The PDK used here is IHP SG13G2 with a modified .lib file: the timing, capacitance and power values were changed, while the .lef, .gds and wire RC files are unchanged. All results below are for the modified .lib, and differ from what the original PDK gives.

--- config.mk ---
export PLATFORM = ihp-sg13g2
export DESIGN_NAME = memb_writer
export DESIGN_NICKNAME = d
export VERILOG_FILES = /design/src/rtl/memxfer_pkg.sv /design/src/rtl/memb_ram.sv /design/src/rtl/memb_writer.sv
export SDC_FILE = /design/constraint.sdc
export NUM_CORES = 1
export LEC_CHECK = 0
export ABC_AREA = 1
export ABC_CLOCK_PERIOD_IN_PS = 1150
export BUFFER_PORTS_ARGS = -buffer_cell sg13g2_buf_2
export CORE_MARGIN = 24
export CORE_UTILIZATION = 35
export CTS_BUF_LIST = sg13g2_buf_2 sg13g2_buf_4 sg13g2_buf_8
export CTS_CLUSTER_SIZE = 8
export DETAILED_ROUTE_END_ITERATION = 10
export GPL_TIMING_DRIVEN = 1
export HOLD_SLACK_MARGIN = 0.02
export LIB_FILES = /design/modified/sg13g2_stdcell_typ_1p20V_25C.lib
export PLACE_DENSITY_LB_ADDON = 0.05
export SKIP_LAST_GASP = 1
export SLEW_MARGIN = 20
export SYNTH_ARGS = -nofsm -noshare
export SYNTH_HDL_FRONTEND = slang
export SYNTH_SLANG_ARGS = --single-unit
--- constraint.sdc ---
create_clock -name clock -period 1.15 [get_ports clock]
set_input_delay 0.23 -clock clock [delete_from_list [all_inputs] [get_ports clock]]
set_output_delay 0.23 -clock clock [all_outputs]
set_load 0.005 [all_outputs]
--- src/rtl/memxfer_pkg.sv ---
// Constants and state encoding shared by the memory transfer path
// (controller, memory A reader and memory B writer).
package memxfer_pkg;

   localparam int MEMB_DATA_W = 8;
   localparam int MEMB_DEPTH  = 16;
   localparam int MEMB_ADDR_W = $clog2(MEMB_DEPTH);

   typedef enum logic [1:0] {
      ST_IDLE = 2'd0,
      ST_FILL = 2'd1,
      ST_DONE = 2'd2
   } xfer_state_e;

endpackage

--- src/rtl/memb_ram.sv ---
// Memory B storage: one write port and a registered, read-first read port.
// The array itself is never reset; only the read register is.
module memb_ram #(
   parameter int DATA_W = 8,
   parameter int DEPTH  = 16,
   parameter int ADDR_W = 4
) (
   input  logic              clock,
   input  logic              reset,
   input  logic              we,
   input  logic [ADDR_W-1:0] waddr,
   input  logic [DATA_W-1:0] wdata,
   input  logic [ADDR_W-1:0] raddr,
   output logic [DATA_W-1:0] rdata
);

   logic [DATA_W-1:0] mem [DEPTH];
   logic [DATA_W-1:0] rdata_q;
   logic [DATA_W-1:0] rdata_d;

   always_ff @(posedge clock) begin
      if (we) begin
         mem[waddr] <= wdata;
      end
   end

   // Sampling the array before this edge's write lands gives read-first behaviour.
   always_comb begin
      rdata_d = mem[raddr];
   end

   always_ff @(posedge clock or posedge reset) begin
      if (reset) begin
         rdata_q <= '0;
      end else begin
         rdata_q <= rdata_d;
      end
   end

   assign rdata = rdata_q;

endmodule

--- src/rtl/memb_writer.sv ---
// Destination-side writer: stores each qualified ALU result word at consecutive
// memory B addresses and pulses done once the requested length has been written.
module memb_writer #(
   parameter int DATA_W = memxfer_pkg::MEMB_DATA_W,
   parameter int DEPTH  = memxfer_pkg::MEMB_DEPTH,
   parameter int ADDR_W = memxfer_pkg::MEMB_ADDR_W
) (
   input  logic              clock,
   input  logic              reset,
   input  logic              start,
   input  logic [ADDR_W:0]   length,
   input  logic [DATA_W-1:0] datainB,
   input  logic              datain_valid,
   input  logic [ADDR_W-1:0] rd_addr,
   output logic [DATA_W-1:0] rd_data,
   output logic              busy,
   output logic              done,
   output logic [ADDR_W-1:0] wr_addr,
   output logic [ADDR_W:0]   wr_count,
   output logic              dropped,
   output logic [1:0]        state_dbg
);

   import memxfer_pkg::*;

   localparam logic [ADDR_W:0]   DEPTH_L = (ADDR_W+1)'(DEPTH);
   localparam logic [ADDR_W-1:0] LAST_A  = ADDR_W'(DEPTH - 1);

   xfer_state_e       state_q, state_d;
   logic [ADDR_W:0]   len_q, len_d;
   logic [ADDR_W-1:0] wr_addr_q, wr_addr_d;
   logic [ADDR_W:0]   wr_count_q, wr_count_d;
   logic              dropped_q, dropped_d;
   logic [ADDR_W:0]   len_clamped;
   logic              we;

   always_comb begin
      len_clamped = (length > DEPTH_L) ? DEPTH_L : length;
   end

   always_comb begin
      state_d    = state_q;
      len_d      = len_q;
      wr_addr_d  = wr_addr_q;
      wr_count_d = wr_count_q;
      dropped_d  = dropped_q;
      we         = 1'b0;
      case (state_q)
         ST_IDLE: begin
            if (datain_valid) begin
               dropped_d = 1'b1;
            end
            // An accepted start clears dropped even if a word is dropped this cycle.
            if (start) begin
               if (len_clamped == '0) begin
                  state_d = ST_DONE;
               end else begin
                  state_d    = ST_FILL;
                  len_d      = len_clamped;
                  wr_addr_d  = '0;
                  wr_count_d = '0;
                  dropped_d  = 1'b0;
               end
            end
         end
         ST_FILL: begin
            if (datain_valid) begin
               we         = 1'b1;
               wr_addr_d  = (wr_addr_q == LAST_A) ? '0 : wr_addr_q + 1'b1;
               wr_count_d = wr_count_q + 1'b1;
               if (wr_count_q == len_q - 1'b1) begin
                  state_d = ST_DONE;
               end
            end
         end
         ST_DONE: begin
            if (datain_valid) begin
               dropped_d = 1'b1;
            end
            state_d = ST_IDLE;
         end
         default: begin
            state_d = ST_IDLE;
         end
      endcase
   end

   always_ff @(posedge clock or posedge reset) begin
      if (reset) begin
         state_q    <= ST_IDLE;
         len_q      <= '0;
         wr_addr_q  <= '0;
         wr_count_q <= '0;
         dropped_q  <= 1'b0;
      end else begin
         state_q    <= state_d;
         len_q      <= len_d;
         wr_addr_q  <= wr_addr_d;
         wr_count_q <= wr_count_d;
         dropped_q  <= dropped_d;
      end
   end

   memb_ram #(
      .DATA_W (DATA_W),
      .DEPTH  (DEPTH),
      .ADDR_W (ADDR_W)
   ) u_ram (
      .clock (clock),
      .reset (reset),
      .we    (we),
      .waddr (wr_addr_q),
      .wdata (datainB),
      .raddr (rd_addr),
      .rdata (rd_data)
   );

   assign busy      = (state_q == ST_FILL);
   assign done      = (state_q == ST_DONE);
   assign wr_addr   = wr_addr_q;
   assign wr_count  = wr_count_q;
   assign dropped   = dropped_q;
   assign state_dbg = state_q;

endmodule

--- ihp-sg13g2_excerpts/config.mk ---
# From ihp-sg13g2/config.mk (excerpt)
# The design's config.mk overrides what is set with ?=.
export DONT_USE_CELLS += \
sg13g2_lgcp_1 \
sg13g2_sighold \
sg13g2_slgcp_1 \
sg13g2_dfrbp_2
export CORE_MARGIN ?= 17.5
export PLACE_DENSITY ?= 0.65
export MIN_ROUTING_LAYER    ?= Metal2
export MAX_ROUTING_LAYER    ?= Metal5
--- ihp-sg13g2_excerpts/tech.lef ---
# From ihp-sg13g2/lef/sg13g2_tech.lef (excerpt)
LAYER Metal2
  TYPE ROUTING ;
  DIRECTION VERTICAL ;
  PITCH 0.48 ;
  WIDTH 0.20 ;
END Metal2
LAYER Metal3
  TYPE ROUTING ;
  DIRECTION HORIZONTAL ;
  PITCH 0.42 ;
  WIDTH 0.20 ;
END Metal3
LAYER Metal4
  TYPE ROUTING ;
  DIRECTION VERTICAL ;
  PITCH 0.48 ;
  WIDTH 0.20 ;
END Metal4
LAYER Metal5
  TYPE ROUTING ;
  DIRECTION HORIZONTAL ;
  PITCH 0.42 ;
  WIDTH 0.20 ;
END Metal5
# From ihp-sg13g2/lef/sg13g2_stdcell.lef (excerpt)
SITE CoreSite
  CLASS CORE ;
  SIZE 0.48 BY 3.78 ;
END CoreSite
--- ihp-sg13g2_excerpts/setRC.tcl ---
# From ihp-sg13g2/setRC.tcl (excerpt)
# kohm/um and pF/um, for estimates until the routed wires are extracted.
set_layer_rc -layer Metal2 -resistance 2.53519E-03 -capacitance 1.69121E-04
set_layer_rc -layer Metal3 -resistance 1.54329E-03 -capacitance 1.82832E-04
set_layer_rc -layer Metal4 -resistance 6.31424E-04 -capacitance 1.66454E-04
set_layer_rc -layer Metal5 -resistance 6.84051E-04 -capacitance 8.57431E-05
set_wire_rc -signal -resistance 2.07259E-03 -capacitance 1.73072E-04
set_wire_rc -clock -resistance 2.48603E-03 -capacitance 1.44812E-04
--- ihp-sg13g2_excerpts/modified/cells.lib ---
/* modified .lib: these are not the original PDK's values */
/* An excerpt, not the whole library; the values are the modified ones that the flow read. Cells:
   for some kinds of gate, the type with the most instances after synthesis (run 1). It also covers
   part of the worst setup path after layout (run 1). Some of that path's arcs have their delay
   table, with only the index points near the path's slews and loads. Further tables are examples,
   with their first few index points only. Other cells, attributes and tables are omitted. */
/* /design/modified/sg13g2_stdcell_typ_1p20V_25C.lib (modified) */
library (sg13g2_stdcell_typ_1p20V_25C) {
  delay_model : table_lookup;
  capacitive_load_unit (1,pf);
  leakage_power_unit : "1pW";
  time_unit : "1ns";
  voltage_unit : "1V";
  nom_voltage : 1.2;
  power_lut_template (POWER_7x7ds1) {
    variable_1 : input_transition_time;
    variable_2 : total_output_net_capacitance;
  }
  lu_table_template (TIMING_DELAY_7x7ds1) {
    variable_1 : input_net_transition;
    variable_2 : total_output_net_capacitance;
  }
  power_lut_template (passive_POWER_7x1ds1) {
    variable_1 : input_transition_time;
  }
  cell (sg13g2_a21oi_1) {
    area : 9.072;
    cell_leakage_power : 83.5682;
    pin (Y) {
      direction : "output";
      function : "!((A1*A2)+B1)";
      timing () {
        related_pin : "A1";
        timing_sense : negative_unate;
        timing_type : combinational;
        cell_rise (TIMING_DELAY_7x7ds1) {
          index_1 ("0.0186, 0.0966");
          index_2 ("0.001, 0.0234");
          values ( \
            "0.0600451, 0.22874", \
            "0.0929892, 0.270287" \
          );
        }
      }
      internal_power () {
        related_pin : "B1";
        rise_power (POWER_7x7ds1) {
          index_1 ("0.0186, 0.0966");
          index_2 ("0.001, 0.0234, 0.039");
          values ( \
            "0.00394656, 0.00473398, 0.00466134", \
            "0.00384195, 0.00429602, 0.00438054" \
          );
        }
      }
    }
    pin (A1) {
      direction : "input";
      capacitance : 0.00247141;
      rise_capacitance : 0.00244845;
      fall_capacitance : 0.00249437;
    }
    pin (A2) {
      direction : "input";
      capacitance : 0.00250058;
      rise_capacitance : 0.00253857;
      fall_capacitance : 0.00246259;
    }
    pin (B1) {
      direction : "input";
      capacitance : 0.0023602;
      rise_capacitance : 0.00241802;
      fall_capacitance : 0.00230239;
    }
  }
  cell (sg13g2_and2_1) {
    area : 9.072;
    cell_leakage_power : 130.73;
    pin (X) {
      direction : "output";
      function : "(A*B)";
      timing () {
        related_pin : "A";
        timing_sense : positive_unate;
        timing_type : combinational;
        cell_rise (TIMING_DELAY_7x7ds1) {
          index_1 ("0.0186, 0.0966, 0.174");
          index_2 ("0.001, 0.0234, 0.039");
          values ( \
            "0.0769051, 0.156695, 0.207391", \
            "0.114245, 0.195164, 0.245772", \
            "0.138749, 0.220626, 0.271496" \
          );
        }
      }
    }
    pin (A) {
      direction : "input";
      capacitance : 0.00221203;
      rise_capacitance : 0.0022136;
      fall_capacitance : 0.00221044;
    }
    pin (B) {
      direction : "input";
      capacitance : 0.00220642;
      rise_capacitance : 0.00225286;
      fall_capacitance : 0.00215998;
    }
  }
  cell (sg13g2_buf_2) {
    area : 9.072;
    cell_leakage_power : 130.712;
    pin (X) {
      direction : "output";
      function : "A";
      timing () {
        related_pin : "A";
        timing_sense : positive_unate;
        timing_type : combinational;
        cell_fall (TIMING_DELAY_7x7ds1) {
          index_1 ("0.0186, 0.0966");
          index_2 ("0.001, 0.0468, 0.078");
          values ( \
            "0.0634896, 0.127471, 0.164014", \
            "0.101222, 0.166555, 0.203187" \
          );
        }
      }
    }
    pin (A) {
      direction : "input";
      capacitance : 0.00183348;
      rise_capacitance : 0.0018641;
      fall_capacitance : 0.00180286;
    }
  }
  cell (sg13g2_dfrbpq_1) {
    area : 48.9888;
    cell_leakage_power : 495.201;
    pin (Q) {
      direction : "output";
      function : "IQ";
    }
    pin (CLK) {
      direction : "input";
      capacitance : 0.00221574;
      rise_capacitance : 0.00237548;
      fall_capacitance : 0.00202938;
      internal_power () {
        rise_power (passive_POWER_7x1ds1) {
          index_1 ("0.0186, 0.0966, 0.174");
          values ( \
            "0.0180063, 0.0173766, 0.0174196" \
          );
        }
      }
    }
    pin (D) {
      direction : "input";
      capacitance : 0.0011357;
      rise_capacitance : 0.00112762;
      fall_capacitance : 0.00114378;
    }
    pin (RESET_B) {
      direction : "input";
      capacitance : 0.00406933;
      rise_capacitance : 0.00407727;
      fall_capacitance : 0.0040627;
    }
    ff (IQ,IQN) {
      clear : "RESET_B'";
      clocked_on : "CLK";
      next_state : "D";
    }
  }
  cell (sg13g2_dfrbpq_2) {
    area : 50.8032;
    pin (Q) {
      direction : "output";
      function : "IQ";
      timing () {
        related_pin : "CLK";
        timing_sense : non_unate;
        timing_type : rising_edge;
        cell_rise (TIMING_DELAY_7x7ds1) {
          index_1 ("0.0186, 0.0966");
          index_2 ("0.001, 0.0468, 0.078");
          values ( \
            "0.187576, 0.267954, 0.31674", \
            "0.229631, 0.309999, 0.358748" \
          );
        }
      }
    }
    pin (CLK) {
      direction : "input";
      capacitance : 0.00222325;
      rise_capacitance : 0.00238326;
      fall_capacitance : 0.00203657;
    }
    pin (D) {
      direction : "input";
      capacitance : 0.00113862;
      rise_capacitance : 0.00113066;
      fall_capacitance : 0.00114659;
    }
    pin (RESET_B) {
      direction : "input";
      capacitance : 0.00410458;
      rise_capacitance : 0.00411286;
      fall_capacitance : 0.00409767;
    }
    ff (IQ,IQN) {
      clear : "RESET_B'";
      clocked_on : "CLK";
      next_state : "D";
    }
  }
  cell (sg13g2_inv_1) {
    area : 5.4432;
    cell_leakage_power : 49.7725;
    pin (Y) {
      direction : "output";
      function : "!(A)";
    }
    pin (A) {
      direction : "input";
      capacitance : 0.00209324;
      rise_capacitance : 0.00213102;
      fall_capacitance : 0.00205547;
    }
  }
  cell (sg13g2_inv_4) {
    area : 10.8864;
    pin (Y) {
      direction : "output";
      function : "!(A)";
      timing () {
        related_pin : "A";
        timing_sense : negative_unate;
        timing_type : combinational;
        cell_fall (TIMING_DELAY_7x7ds1) {
          index_1 ("0.0186, 0.0966");
          index_2 ("0.001, 0.0936");
          values ( \
            "0.0219572, 0.0973543", \
            "0.0431734, 0.158864" \
          );
        }
      }
    }
    pin (A) {
      direction : "input";
      capacitance : 0.0081914;
      rise_capacitance : 0.00833828;
      fall_capacitance : 0.00804445;
    }
  }
  cell (sg13g2_mux2_1) {
    area : 18.144;
    cell_leakage_power : 150.267;
    pin (X) {
      direction : "output";
      function : "(!S*A0)+(S*A1)";
      timing () {
        related_pin : "A0";
        timing_sense : positive_unate;
        timing_type : combinational;
        cell_rise (TIMING_DELAY_7x7ds1) {
          index_1 ("0.0186, 0.0966, 0.174");
          index_2 ("0.001, 0.0234, 0.039");
          values ( \
            "0.099536, 0.188509, 0.244435", \
            "0.144279, 0.233672, 0.289719", \
            "0.174726, 0.265244, 0.321472" \
          );
        }
      }
    }
    pin (A0) {
      direction : "input";
      capacitance : 0.00194638;
      rise_capacitance : 0.00197611;
      fall_capacitance : 0.00191666;
    }
    pin (A1) {
      direction : "input";
      capacitance : 0.00201923;
      rise_capacitance : 0.00204883;
      fall_capacitance : 0.00198962;
    }
    pin (S) {
      direction : "input";
      capacitance : 0.00353522;
      rise_capacitance : 0.00356761;
      fall_capacitance : 0.00350282;
    }
  }
  cell (sg13g2_nand2_1) {
    area : 7.2576;
    cell_leakage_power : 77.9958;
    pin (Y) {
      direction : "output";
      function : "!(A*B)";
    }
    pin (A) {
      direction : "input";
      capacitance : 0.00230874;
      rise_capacitance : 0.00234211;
      fall_capacitance : 0.00227538;
    }
    pin (B) {
      direction : "input";
      capacitance : 0.0023825;
      rise_capacitance : 0.00247682;
      fall_capacitance : 0.00228816;
    }
  }
  cell (sg13g2_nand2_2) {
    area : 10.8864;
    pin (Y) {
      direction : "output";
      function : "!(A*B)";
      timing () {
        related_pin : "B";
        timing_sense : negative_unate;
        timing_type : combinational;
        cell_rise (TIMING_DELAY_7x7ds1) {
          index_1 ("0.0186, 0.0966");
          index_2 ("0.001, 0.0468");
          values ( \
            "0.0324888, 0.119229", \
            "0.06438, 0.176225" \
          );
        }
      }
    }
    pin (A) {
      direction : "input";
      capacitance : 0.0044733;
      rise_capacitance : 0.00454738;
      fall_capacitance : 0.00439922;
    }
    pin (B) {
      direction : "input";
      capacitance : 0.0045705;
      rise_capacitance : 0.00476185;
      fall_capacitance : 0.00437916;
    }
  }
  cell (sg13g2_nor2_1) {
    area : 7.2576;
    cell_leakage_power : 82.9235;
    pin (Y) {
      direction : "output";
      function : "!(A+B)";
      timing () {
        related_pin : "A";
        timing_sense : negative_unate;
        timing_type : combinational;
        cell_fall (TIMING_DELAY_7x7ds1) {
          index_1 ("0.0966, 0.174, 0.3294");
          index_2 ("0.001, 0.0234");
          values ( \
            "0.0591522, 0.141734", \
            "0.0764898, 0.182442", \
            "0.0996944, 0.243857" \
          );
        }
      }
      internal_power () {
        related_pin : "B";
        rise_power (POWER_7x7ds1) {
          index_1 ("0.0186, 0.0966");
          index_2 ("0.001, 0.0234, 0.039");
          values ( \
            "0.0031776, 0.00377194, 0.00377551", \
            "0.00305894, 0.00341162, 0.00346215" \
          );
        }
      }
    }
    pin (A) {
      direction : "input";
      capacitance : 0.0022501;
      rise_capacitance : 0.00222901;
      fall_capacitance : 0.00227119;
    }
    pin (B) {
      direction : "input";
      capacitance : 0.0021601;
      rise_capacitance : 0.00221465;
      fall_capacitance : 0.00210555;
    }
  }
  cell (sg13g2_o21ai_1) {
    area : 9.072;
    cell_leakage_power : 170.964;
    pin (Y) {
      direction : "output";
      function : "!((A1+A2)*B1)";
      timing () {
        related_pin : "A1";
        timing_sense : negative_unate;
        timing_type : combinational;
        cell_rise (TIMING_DELAY_7x7ds1) {
          index_1 ("0.0186, 0.0966");
          index_2 ("0.001, 0.0234");
          values ( \
            "0.0768677, 0.257171", \
            "0.109651, 0.294437" \
          );
        }
      }
    }
    pin (A1) {
      direction : "input";
      capacitance : 0.00313554;
      rise_capacitance : 0.00322169;
      fall_capacitance : 0.0030494;
    }
    pin (A2) {
      direction : "input";
      capacitance : 0.00310676;
      rise_capacitance : 0.00328061;
      fall_capacitance : 0.0029329;
    }
    pin (B1) {
      direction : "input";
      capacitance : 0.00298496;
      rise_capacitance : 0.00306865;
      fall_capacitance : 0.00290127;
    }
  }
  cell (sg13g2_tiehi) {
    area : 7.2576;
    cell_leakage_power : 58.6468;
    pin (L_HI) {
      direction : "output";
      function : "1";
    }
  }
  cell (sg13g2_xnor2_1) {
    area : 14.5152;
    cell_leakage_power : 159.709;
    pin (Y) {
      direction : "output";
      function : "!(A^B)";
      timing () {
        related_pin : "A";
        timing_sense : non_unate;
        timing_type : combinational;
        cell_rise (TIMING_DELAY_7x7ds1) {
          index_1 ("0.0186, 0.0966, 0.174");
          index_2 ("0.001, 0.0234");
          values ( \
            "0.0669072, 0.22929", \
            "0.100783, 0.268857", \
            "0.121828, 0.303031" \
          );
        }
      }
    }
    pin (A) {
      direction : "input";
      capacitance : 0.00466609;
      rise_capacitance : 0.00469363;
      fall_capacitance : 0.00463854;
    }
    pin (B) {
      direction : "input";
      capacitance : 0.0042233;
      rise_capacitance : 0.00424098;
      fall_capacitance : 0.00420562;
    }
  }
}
The following results are with the modified .lib, not the original.
# Use of the excerpt's cells after synthesis (run 1)
# synth_cell_usage
cell_type	n	area_um2
dfrbpq_1	153	7495.3
a21oi_1	147	1333.6
nor2_1	137	994.3
o21ai_1	107	970.7
inv_1	60	326.6
nand2_1	52	377.4
buf_2	24	217.7
nand2_2	20	217.7
and2_1	7	63.5
mux2_1	5	90.7
xnor2_1	5	72.6
inv_4	2	21.8
tiehi	1	7.3
types not in the excerpt (15)	131	1620.0
total	851	13809.2

# Worst setup path after layout (run 1), arc by arc
# With extracted wires. A load is pins plus wire; the timer also models wire resistance, so a delay can differ from the table's value at that load.
# layout_launch
path_kind	register to register
launch_clk_at_ns	0.2902
# layout_arcs
cell_type	pins	edges	input_wire_delay_ns	in_slew_ns	fanout	output_load_pF	cell_delay_ns
dfrbpq_2	CLK->Q	rise->rise	0.0000	0.0248	2	0.0206	0.2251
inv_8	A->Y	rise->fall	0.0003	0.0604	2	0.0072	0.0358
nor2_2	B->Y	fall->rise	0.0001	0.0218	2	0.0092	0.0655
buf_2	A->X	rise->rise	0.0001	0.0631	2	0.0129	0.0997
inv_4	A->Y	rise->fall	0.0001	0.0399	2	0.0078	0.0341
o21ai_1	A1->Y	fall->rise	0.0001	0.0212	2	0.0087	0.1399
nor2_2	B->Y	rise->fall	0.0001	0.1357	1	0.0053	0.0626
nand2_2	B->Y	fall->rise	0.0000	0.0576	3	0.0101	0.0681
nor2_2	B->Y	rise->fall	0.0001	0.0525	4	0.0144	0.0572
buf_2	A->X	fall->fall	0.0002	0.0420	1	0.0064	0.0823
o21ai_1	A1->Y	fall->rise	0.0001	0.0248	1	0.0066	0.1243
nor2_1	A->Y	rise->fall	0.0001	0.1195	1	0.0022	0.0691
# layout_capture
t_arrival_ns	1.3552
required_time_ns	1.3097
slack_ns	-0.0456

The following results are with the modified .lib, not the original.
==> results.ini, run 1 <==
[grt]
antenna_found_initial=0
grt_pass1_vias=6723
grt_pass1_wl_um=46320
track_usage=0.06755
grt_overflow=0
grt_max_degree=17

[pwr]
ir_worst_vdd_mv=19.19
p_leak_nw=1355
finalPower_mw=25.71
powerDensity_nw_per_um2=1450

[floorplanning]
rows=51
taps=0
ios=43
die_h_um=246.6
coreArea_um2=38220
start_util=0.3613
fp.dieW_um=246.6
design.die.area_um2=60830

[placed_design]
gp_congestion=0.5101
place.detailed.hpwl_um=24250
portBuffers=42

[hold_path]
whs_path_depth=3
holdCritStartpoint=datainB[5]
hold_path.class=input pin to flop

[synth]
synth.top_cell.area_share=0.5428
yosys_warnings=1
yosysSeqAreaShare=0.5428
ys_ff_latch=153
synth_cell_type_count=28
synth.avg_cell_area_um2=16.23
synthCells=851
synth_top_area_cell=dfrbpq_1
synth.area.top_cells=dfrbpq_1 (54%), a21oi_1 (9.7%), nor2_1 (7.2%)
syn_area_um2=13810

[setup_path]
slowest_stage=dfrbpq_2
ff2ff_path_depth=11
crit_chain=inv_8, nor2_2, buf_2, inv_4, o21ai_1, nor2_2, nand2_2, nor2_2, buf_2, o21ai_1, nor2_1
worstSetupStartpointType=flop
worst_path_largest_cell_delay_ns=0.23
worst-endpoint-required_ns=1.31
ff2ff_setup_slack_ns=-0.05
cp-end-kind=flop
arrival_ns=1.36
reg2reg_from=state_dbg[0]$_DFFE_PP0P_
crit_path_frequent_cell=nor2_2
criticalPathCategory=flop to flop
crit_path_start=state_dbg[0]$_DFFE_PP0P_
cp_max_fo=4

[sta]
setup_ws_ns=-0.04555
maxSlewHeadroom=0.9086
fin_skew_ns=0.003856
rsz0062_at_grt=true
tightestPinTransition_ns=0.2291
hold_viol_final=0
finalCriticalPeriod_ns=1.196
fin_hold_ws_ns=0.1478
slew_violations=0
setup_violations=22
fmax_ghz=0.8364
drv_fanout=1
period_share=1.040

[clock_tree]
cts_tree=done
root_buffer=buf_8
clock-sinks=153
hold_buffers=0
cts.clk_slew.worst_paths_ns=0.03
cts.htree.levels=5
clock_path_buffers=3
clk_latency_ns=0.29
numCtsBuffers=49

[drt]
drt_first_pass_iters=4
antenna_left=0
drt_iter0_markers=250
vias=6523
vias_per_cell=5.299
postRouteWirelength_um=30960
post_drt_wl_per_cell_um=25.15
drc=0

[cells_and_area]
layout_common_cells=dfrbpq_1 (149), a21oi_1 (144), nor2_1 (132)
drive_gt1_frac=0.2112
syn_to_final_growth_pct=28.42
n_antenna_cell=0
utilization=0.4640
nets=1247
multi_input_area_um2=5155
fillers=2336
final_common_cell=dfrbpq_1
regArea_um2=7503

[run_status]
violations=fanout limit, setup timing
status=finished, violations left

[job]
drv_cap=0

==> synth_stat cells, drive strengths merged <==
master,instances
dfrbpq,153
a21oi,147
nor2,144
o21ai,107
nand2,72
inv,67
buf,62
nor3,29
nand3,23
nor2b,13
and2,7
nand2b,7
a22oi,6
mux2,5
xnor2,5
a221oi,1
and3,1
nand4,1
tiehi,1
==> path summary, 6_finish.rpt <==
check | to
setup / recovery | wr_count[1]$_DFFE_PP0P_
min in group asynchronous | u_ram.rdata[1]$_DFF_PP0_
max in group asynchronous | wr_count[0]$_DFFE_PP0P_
hold reg to reg | u_ram.mem[8][7]$_DFFE_PP_
hold / removal | u_ram.mem[3][5]$_DFFE_PP_
setup reg to reg | wr_count[1]$_DFFE_PP0P_
==> stage by stage <==
step	instance area (um2)	setup TNS (ns)	std cells	setup WS, ns
after global routing	17730	-9.797	1231	-0.1342
final	17730	-0.3951	1231	-0.04555
after floorplan	14730	-0.1525	978	-0.02504
after detailed placement	15770	-5.793	1148	-0.2830
after CTS	17180	-1.100	1213	-0.04340
after global placement	15770	-6.161	1148	-0.2710
==> per-layer routing <==
| layer | wire length (um) | up-vias | part of all wire | track usage |
|---|---|---|---|---|
| Metal3 | 14870 | 61 | 0.48 | 0.1200 |
| Metal5 | 0 | - | 0 | 0 |
| Metal1 | - | 3560 | - | - |
| Metal4 | 374 | 0 | 0.012 | 0 |
| Metal2 | 15710 | 2902 | 0.51 | 0.1531 |
==> power by group <==
part / switching, mW / internal (mW)
combinational: 1.79 / 2.46
sequential: 0.568 / 16.0
clock: 1.44 / 3.45
==> worst max-delay path: cells and delay by family, from the launching register on <==
family | cells | cell delay (ns)
AND/OR/NAND/NOR | 5 | 0.33
buffers and inverters | 4 | 0.25
flip-flops | 1 | 0.23
AO/OA/AOI/OAI | 2 | 0.26
==> state kept, by name, indices dropped and copies added (netlist names) <==
name and cells:
state_dbg 2, len_q 5, u_ram.rdata 8, wr_addr 4, wr_count 5, dropped 1
u_ram.mem 128
==> layout make-up <==
cell class | count | area share
timing repair buffer | 259 | 0.1434
multi-input combinational | 568 | 0.2907
sequential | 153 | 0.4231
clock buffer | 49 | 0.06517
tie | 128 | 0.05238
clock inverter | 7 | 0.002149
inverter | 67 | 0.02312
==> logic make-up (layout without fill, tap and decap cells) <==
group                  Yosys count  count (layout)  share of synthesized area
other                            1             128                  0.0005256
buffers and inverters          129             382                    0.08961
multiplexers                     5               5                   0.006570
AO/OA/AOI/OAI                  261             261                     0.1726
XOR/XNOR                         5               5                   0.005256
AND/OR/NAND/NOR                297             297                     0.1826
flip-flops                     153             153                     0.5428
==> repair_timing <==
item | 4_1_cts | 5_1_grt
gates resized for setup | 26 | 74
pin swaps | 6 | 24
endpoints found under the setup margin | 110 | 146
setup buffers | 9 | 19
Note: power is estimated with default switching activity, not from simulation.
==> inputs of run 2 (changes only) <==
--- a/config.mk
+++ b/config.mk
@@ -18,7 +18,8 @@
 export LIB_FILES = /design/modified/sg13g2_stdcell_typ_1p20V_25C.lib
 export PLACE_DENSITY_LB_ADDON = 0.05
 export SKIP_LAST_GASP = 1
-export SLEW_MARGIN = 20
+export SLEW_MARGIN = 25
 export SYNTH_ARGS = -nofsm -noshare
 export SYNTH_HDL_FRONTEND = slang
+export SYNTH_HIERARCHICAL = 1
 export SYNTH_SLANG_ARGS = --single-unit
The following results are with the modified .lib, not the original.
==> results.ini, run 2 <==
[run_status]
status=finished, violations left
violations=fanout limit, setup timing

[synth]
synth_cell_type_count=29  ; +3.6%
yosysSeqAreaShare=0.5069  ; -0.03584
yosys.area_share.xor_xnor=0.004909  ; -0.0003471
synthSimpleGateAreaFrac=0.2643  ; +0.08169
muxShareOfSynthArea=0.001350  ; -0.005220
synth_flop_cell=dfrbpq_1
yosys_warnings=4  ; +3
synth_comb_area_leader=simple AND/OR/NAND/NOR gates
synthTopCellsByCount=nor2_1 (192), dfrbpq_1 (153), nand2_1 (108)
synth_compound_gate_area_share=0.1152  ; -0.05740
synthCells=913  ; +7.3%
ys_ff_latch=153  ; unchanged
synth.area.top_cells=dfrbpq_1 (51%), nor2_1 (9.4%), o21ai_1 (5.4%)
synth.avg_cell_area_um2=16.19  ; -0.20%
syn_area_um2=14790  ; +7.1%
yosysMostFrequentCell=nor2_1
synth_top_area_cell=dfrbpq_1
synth.top_cell.area_share=0.5069  ; -0.03584

[floorplanning]
start_util=0.3592  ; -0.002105
rows=53  ; +3.9%
design.die.area_um2=64280  ; +5.7%
ios=43  ; unchanged
taps=0  ; unchanged
coreArea_um2=41160  ; +7.7%
fp.dieW_um=253.5  ; +2.8%
die_h_um=253.5  ; +2.8%

[cells_and_area]
layout_common_cells=dfrbpq_1 (148), tiehi (128), nor2_2 (123)
largest_reg_flops=128  ; unchanged
regArea_um2=7504  ; about the same
n_antenna_cell=0  ; unchanged
multi_input_area_um2=6516  ; +26%
nets=1301  ; +4.3%
utilization=0.4716  ; +0.007530
finalNonFillerCells=1286  ; +4.5%
final_common_cell=dfrbpq_1
fillers=2541  ; +8.8%
syn_to_final_growth_pct=31.27
top_register=u_ram/mem
drive_gt1_frac=0.3981  ; +0.1869

[placed_design]
gp_congestion=0.4866  ; -4.6%
place.detailed.hpwl_um=24300  ; +0.24%
dp_slack_ns=-0.2555  ; +0.02749 ns
dp.cells=1189  ; +3.6%
portBuffers=42  ; unchanged

[pwr]
clockPowerShare=0.174  ; -0.017
p_int_mw=23.72  ; +8.3%
ir_worst_vdd_mv=11.64  ; -39%
p_leak_nw=1448  ; +6.9%
p_sw_mw=4.387  ; +15%
comb_power_share=0.202  ; +0.037
power_frac_seq=0.624  ; -0.020
powerDensity_nw_per_um2=1448  ; -0.11%
switching_share=0.1561  ; +0.008308

[setup_path]
ff2ff_path_depth=11  ; unchanged
r2r-end=u_ram/mem[14][5]$_DFFE_PP_
crit_path_frequent_cell=nor2_2
ff2ff_setup_slack_ns=-0.22  ; -0.18 ns
cp_max_fo=8  ; +4
cp-end-kind=flop
worstSetupStartpointType=flop
criticalPathCategory=flop to flop
crit_chain=inv_8, nor2_2, inv_2, nor2_2, nand3_1, buf_4, buf_1, nor2_2, buf_8, buf_1, a21oi_2
worst-endpoint-required_ns=1.30  ; about the same
arrival_ns=1.52  ; +0.16 ns
worst_path_largest_cell_delay_ns=0.23  ; about the same
slowest_stage=dfrbpq_2
reg2reg_from=state_dbg[0]$_DFFE_PP0P_

[clock_tree]
cts.htree.levels=5  ; unchanged
root_buffer=buf_8
clock-sinks=153  ; unchanged
clock_path_buffers=3  ; unchanged
cts_tree=done
cts.clk_slew.worst_paths_ns=0.03  ; about the same
clk_latency_ns=0.29  ; about the same
numCtsBuffers=49  ; unchanged

[drt]
drc=0  ; unchanged
drt_first_pass_iters=4  ; unchanged
post_drt_wl_per_cell_um=24.85  ; -1.2%
drt_iter0_markers=253  ; +1.2%
antenna_left=0  ; unchanged
vias=6714  ; +2.9%
vias_per_cell=5.221  ; -1.5%
postRouteWirelength_um=31960  ; +3.2%

[grt]
grt_pass1_wl_um=49130  ; +6.1%
grt_max_degree=17  ; unchanged
grt_overflow=0  ; unchanged
track_usage=0.06701  ; -0.0005413
grt_pass1_vias=7237  ; +7.6%
antenna_found_initial=0  ; unchanged

[hold_path]
holdPathEnd=u_ram/mem[10][4]$_DFFE_PP_
holdCritStartpoint=datainB[4]
hold_path.class=input pin to flop
whs_path_depth=3  ; unchanged

[sta]
setup_tns_ns=-19.18  ; -18.79 ns
fin_skew_ns=0.004811  ; +0.0009544 ns
setup_violations=132  ; +500%
drv_fanout=1  ; unchanged
maxSlewHeadroom=0.8605  ; -0.04817
finalCriticalPeriod_ns=1.375  ; +0.1790 ns
period_share=1.195  ; +0.1556
rsz0062_at_grt=true
slew_violations=0  ; unchanged
fmax_ghz=0.7275  ; -13%
setup_ws_ns=-0.2245  ; -0.1790 ns
hold_viol_final=0  ; unchanged
tightestPinTransition_ns=0.3499  ; +0.1208 ns

[job]
drv_cap=0  ; unchanged

run 2: through the flow:
step	area, um2	power [mW]	hold WS [ns]
finish	19410	28.10	0.1309
global route	19410	29.27	0.1054
CTS	18860	27.81	0.1058
detailed placement	16650	22.29	0.3202
global placement	16650	22.27	0.3201
floorplan	16170	21.00	0.3019
run 2: cell families (layout without fill, tap and decap cells):
kind of cell / count (synthesis) / in the layout
flops: 153 / 153
compound gates: 180 / 180
xor+xnor: 5 / 5
other cells: 1 / 128
mux: 1 / 1
simple gates: 457 / 457
buf+inv: 116 / 362
run 2: what timing repair did:
item / in CTS / in global routing
setup endpoints to repair: 136 / 147
pin swaps: 14 / 16
hold buffers: 0 / 0
setup buffers: 29 / 21
gates resized for setup: 141 / 88
cloned: 0 / 0
run 2: final cells by class:
| type | instances | share of cell area |
|---|---|---|
| Clock buffer | 50 | 0.06002 |
| Multi-Input combinational cell | 643 | 0.3357 |
| Clock inverter | 7 | 0.001963 |
| Tie cell | 128 | 0.04786 |
| Sequential cell | 153 | 0.3867 |
| Inverter | 60 | 0.02085 |
| Timing Repair Buffer | 245 | 0.1470 |
run 2: worst max path at each step:
stage	startpoint	to	slack, ns	cells after the start
2_1_floorplan	state_dbg[0]$_DFFE_PP0P_	u_ram/mem[8][6]$_DFFE_PP_	-0.12	11
3_3_place_gp	state_dbg[0]$_DFFE_PP0P_	u_ram/mem[1][6]$_DFFE_PP_	-0.27	10
3_5_place_dp	state_dbg[0]$_DFFE_PP0P_	u_ram/mem[2][2]$_DFFE_PP_	-0.26	10
4_1_cts	state_dbg[0]$_DFFE_PP0P_	u_ram/mem[6][5]$_DFFE_PP_	-0.24	10
5_1_grt	state_dbg[0]$_DFFE_PP0P_	u_ram/mem[2][2]$_DFFE_PP_	-0.34	11
6_report	state_dbg[0]$_DFFE_PP0P_	u_ram/mem[14][5]$_DFFE_PP_	-0.22	11
run 2: power by group through the flow:
stage	clock network (mW)	registers [mW]	logic, mW
final	4.90	17.5	5.67
after global routing	5.23	17.7	6.32
after CTS	5.00	17.5	5.30
after detailed placement	0	17.5	4.75
after global placement	0	17.5	4.72
after floorplan	0	17.3	3.72
run 2: layer usage:
layer   routed length (um)  track usage  vias to the layer above
Metal5                   0            0                        -
Metal4                 242            0                        0
Metal3               14790       0.1142                       31
Metal2               16930       0.1581                     3005
Metal1                   -            -                     3678
run 2: critical path, delay by kind of cell (launching register included):
| family | cells | cell delay, ns |
|---|---|---|
| DFF | 1 | 0.23 |
| buffers and inverters | 6 | 0.49 |
| and+or+nand+nor | 4 | 0.44 |
| AOI/OAI and AO/OA | 1 | 0.06 |
==> inputs of run 3 (changes only) <==
--- a/config.mk
+++ b/config.mk
@@ -5,8 +5,8 @@
 export SDC_FILE = /design/constraint.sdc
 export NUM_CORES = 1
 export LEC_CHECK = 0
-export ABC_AREA = 1
-export ABC_CLOCK_PERIOD_IN_PS = 1150
+export ABC_AREA = 0
+export ABC_CLOCK_PERIOD_IN_PS = 1500
 export BUFFER_PORTS_ARGS = -buffer_cell sg13g2_buf_2
 export CORE_MARGIN = 24
 export CORE_UTILIZATION = 35
==> constraint.sdc (replaced) <==
create_clock -name clock -period 1.5 [get_ports clock]
set_input_delay 0.3 -clock clock [delete_from_list [all_inputs] [get_ports clock]]
set_output_delay 0.3 -clock clock [all_outputs]
set_load 0.005 [all_outputs]
The following results are with the modified .lib, not the original.
==> results.ini, run 3 <==
[pwr]
p_leak_nw=1381  ; -4.7%
switching_share=0.1165  ; -0.03958
p_sw_mw=2.443  ; -44%
power_frac_seq=0.646  ; +0.022
comb_power_share=0.177  ; -0.025
clockPowerShare=0.176  ; +0.002
p_int_mw=18.52  ; -22%
ir_worst_vdd_mv=15.69  ; +35%
powerDensity_nw_per_um2=1342  ; -7.3%

[cells_and_area]
drive_gt1_frac=0.1995  ; -0.1987
final_common_cell=dfrbpq_1
top_register=u_ram/mem
n_antenna_cell=0  ; unchanged
layout_common_cells=dfrbpq_1 (153), tiehi (128), mux2_1 (119)
final_area_um2=15620  ; -20%
largest_reg_flops=128  ; unchanged
utilization=0.4284  ; -0.04321
nets=758  ; -42%
fillers=2113  ; -17%
syn_to_final_growth_pct=19.73

[synth]
yosysSeqAreaShare=0.5745  ; +0.06756
synth_top_area_cell=dfrbpq_1
synth_flop_cell=dfrbpq_1
synth.top_cell.area_share=0.5745  ; +0.06756
ys_ff_latch=153  ; unchanged
synthCells=494  ; -46%
synthTopCellsByCount=dfrbpq_1 (153), mux2_1 (119), mux4_1 (32)
synth.area.top_cells=dfrbpq_1 (57%), mux2_1 (17%), mux4_1 (9.3%)
yosysMostFrequentCell=dfrbpq_1
synth_cell_type_count=32  ; +10%
yosys_warnings=4  ; unchanged
synth.avg_cell_area_um2=26.41  ; +63%
syn_area_um2=13050  ; -12%

[clock_tree]
cts.htree.levels=5  ; unchanged
clock_path_buffers=3  ; unchanged
root_buffer=buf_8
cts_setup_buffers=0  ; -100%
hold_buffers=0  ; unchanged
cts_tree=done
cts_resized=0  ; -100%
cts.clk_slew.worst_paths_ns=0.02  ; about the same
clock-sinks=153  ; unchanged
numCtsBuffers=49  ; unchanged
clk_latency_ns=0.29  ; about the same

[floorplanning]
rows=50  ; -5.7%
taps=0  ; unchanged
fp.dieW_um=241.1  ; -4.9%
die_h_um=241.1  ; -4.9%
design.die.area_um2=58120  ; -9.6%
ios=43  ; unchanged
start_util=0.3578  ; -0.001479
coreArea_um2=36470  ; -11%

[sta]
hold_viol_final=0  ; unchanged
setup_violations=0  ; -100%
fmax_ghz=0.7311  ; +0.49%
finalCriticalPeriod_ns=1.368  ; -0.006639 ns
slew_violations=0  ; unchanged
fin_hold_ws_ns=0.2684  ; +0.1376 ns
drv_fanout=1  ; unchanged
fin_skew_ns=0.003695  ; -0.001115 ns
setup_tns_ns=0  ; +19.18 ns
tightestPinTransition_ns=0.4580  ; +0.1081 ns
maxSlewHeadroom=0.8174  ; -0.04311
period_share=0.9119  ; -0.2833
rsz0062_at_grt=true
setup_ws_ns=0.1321  ; +0.3566 ns

[drt]
drt_first_pass_iters=4  ; unchanged
postRouteWirelength_um=24210  ; -24%
vias_per_cell=5.720  ; +9.6%
drc=0  ; unchanged
vias=4244  ; -37%
post_drt_wl_per_cell_um=32.63  ; +31%
drt_iter0_markers=155  ; -39%
antenna_left=0  ; unchanged

[run_status]
status=finished, violations left
violations=fanout limit

[placed_design]
place.detailed.hpwl_um=17690  ; -27%
portBuffers=42  ; unchanged
placed_area_um2=14290  ; -14%
dp_slack_ns=-0.1369  ; +0.1186 ns
gp_congestion=0.4976  ; +2.3%

[setup_path]
cp_max_fo=8  ; unchanged
criticalPathCategory=flop to flop
cp-end-kind=flop
arrival_ns=1.52  ; about the same
worst-endpoint-required_ns=1.66  ; +0.36 ns
worstSetupStartpointType=flop
crit_path_start=state_dbg[0]$_DFFE_PP0P_
reg2reg_from=state_dbg[0]$_DFFE_PP0P_

[grt]
grt_pass1_vias=4853  ; -33%
grt_overflow=0  ; unchanged
grt_max_degree=17  ; unchanged
track_usage=0.05734  ; -0.009670
antenna_found_initial=0  ; unchanged
grt_pass1_wl_um=36760  ; -25%

[job]
drv_cap=0  ; unchanged

[hold_path]
holdCritStartpoint=datain_valid
hold_path.class=input pin to flop

-- run 3: cell count changes after synthesis, moves of 42 or more --
| cell | change |
|---|---|
| nor2_2 | -42 |
| mux2_1 | +119 |
| inv_1 | -44 |
| nor2_1 | -169 |
| o21ai_1 | -88 |
| nand2_1 | -96 |
| a21oi_1 | -75 |
-- run 3: cell families after synthesis --
family	count (synthesis)	synth area share
muxes	167	0.2834
DFF	153	0.5745
and+or+nand+nor	84	0.05855
buffers and inverters	55	0.05132
AOI/OAI and AO/OA	23	0.01942
xor gates and xnor gates	11	0.01224
other	1	0.0005563
-- run 3: worst max-delay path: stages (launching register included) --
cell and delay [ns]:
dfrbpq_1 0.24, nand2_2 0.06, buf_1 0.11, nand3_1 0.42, nand4_1 0.18, xor2_1 0.18, nor2_2 0.05
-- run 3: final cells by class --
cell class / instances / area, um2 / share of cell area
clock buffer: 49 / 1156 / 0.07398
multi-input combinational: 285 / 4879 / 0.3123
clock inverter: 7 / 38.10 / 0.002439
timing repair buffer: 116 / 1103 / 0.07062
sequential: 153 / 7495 / 0.4798
tie: 128 / 929.0 / 0.05947
inverter: 4 / 21.77 / 0.001394
-- run 3: power by group through the flow --
stage	Sequential, mW	Combinational [mW]	Clock, mW
after floorplan	13.4	3.18	0
after global placement	13.6	3.68	0
after detailed placement	13.6	3.70	0
after CTS	13.6	3.72	3.77
after global routing	13.7	4.00	3.96
final	13.6	3.71	3.70
-- run 3: routing by layer --
metal / GRT usage / vias up / wire (um)
Metal1: - / 2299 / -
Metal2: 0.1352 / 1923 / 12730
Metal3: 0.09774 / 22 / 11360
Metal4: 0 / 0 / 127
Metal5: 0 / - / 0
-- run 3: stage by stage --
step / power [mW] / instances
6_report: 20.97 / 742
5_1_grt: 21.65 / 742
4_1_cts: 21.06 / 742
3_5_place_dp: 17.35 / 686
3_3_place_gp: 17.30 / 686
2_1_floorplan: 16.57 / 621
-- run 3: worst paths after layout --
kind / endpoint / slack, ns / cells after the start
max: wr_addr[3]$_DFFE_PP0P_ / 0.13 / 6
min: dropped$_DFFE_PP0P_ / 0.27 / 3
max reg2reg: wr_addr[3]$_DFFE_PP0P_ / 0.13 / 6
min reg2reg: dropped$_DFFE_PP0P_ / 0.35 / 2
max in group asynchronous: wr_count[2]$_DFFE_PP0P_ / 0.81 / 3
min in group asynchronous: wr_addr[2]$_DFFE_PP0P_ / 0.40 / 2
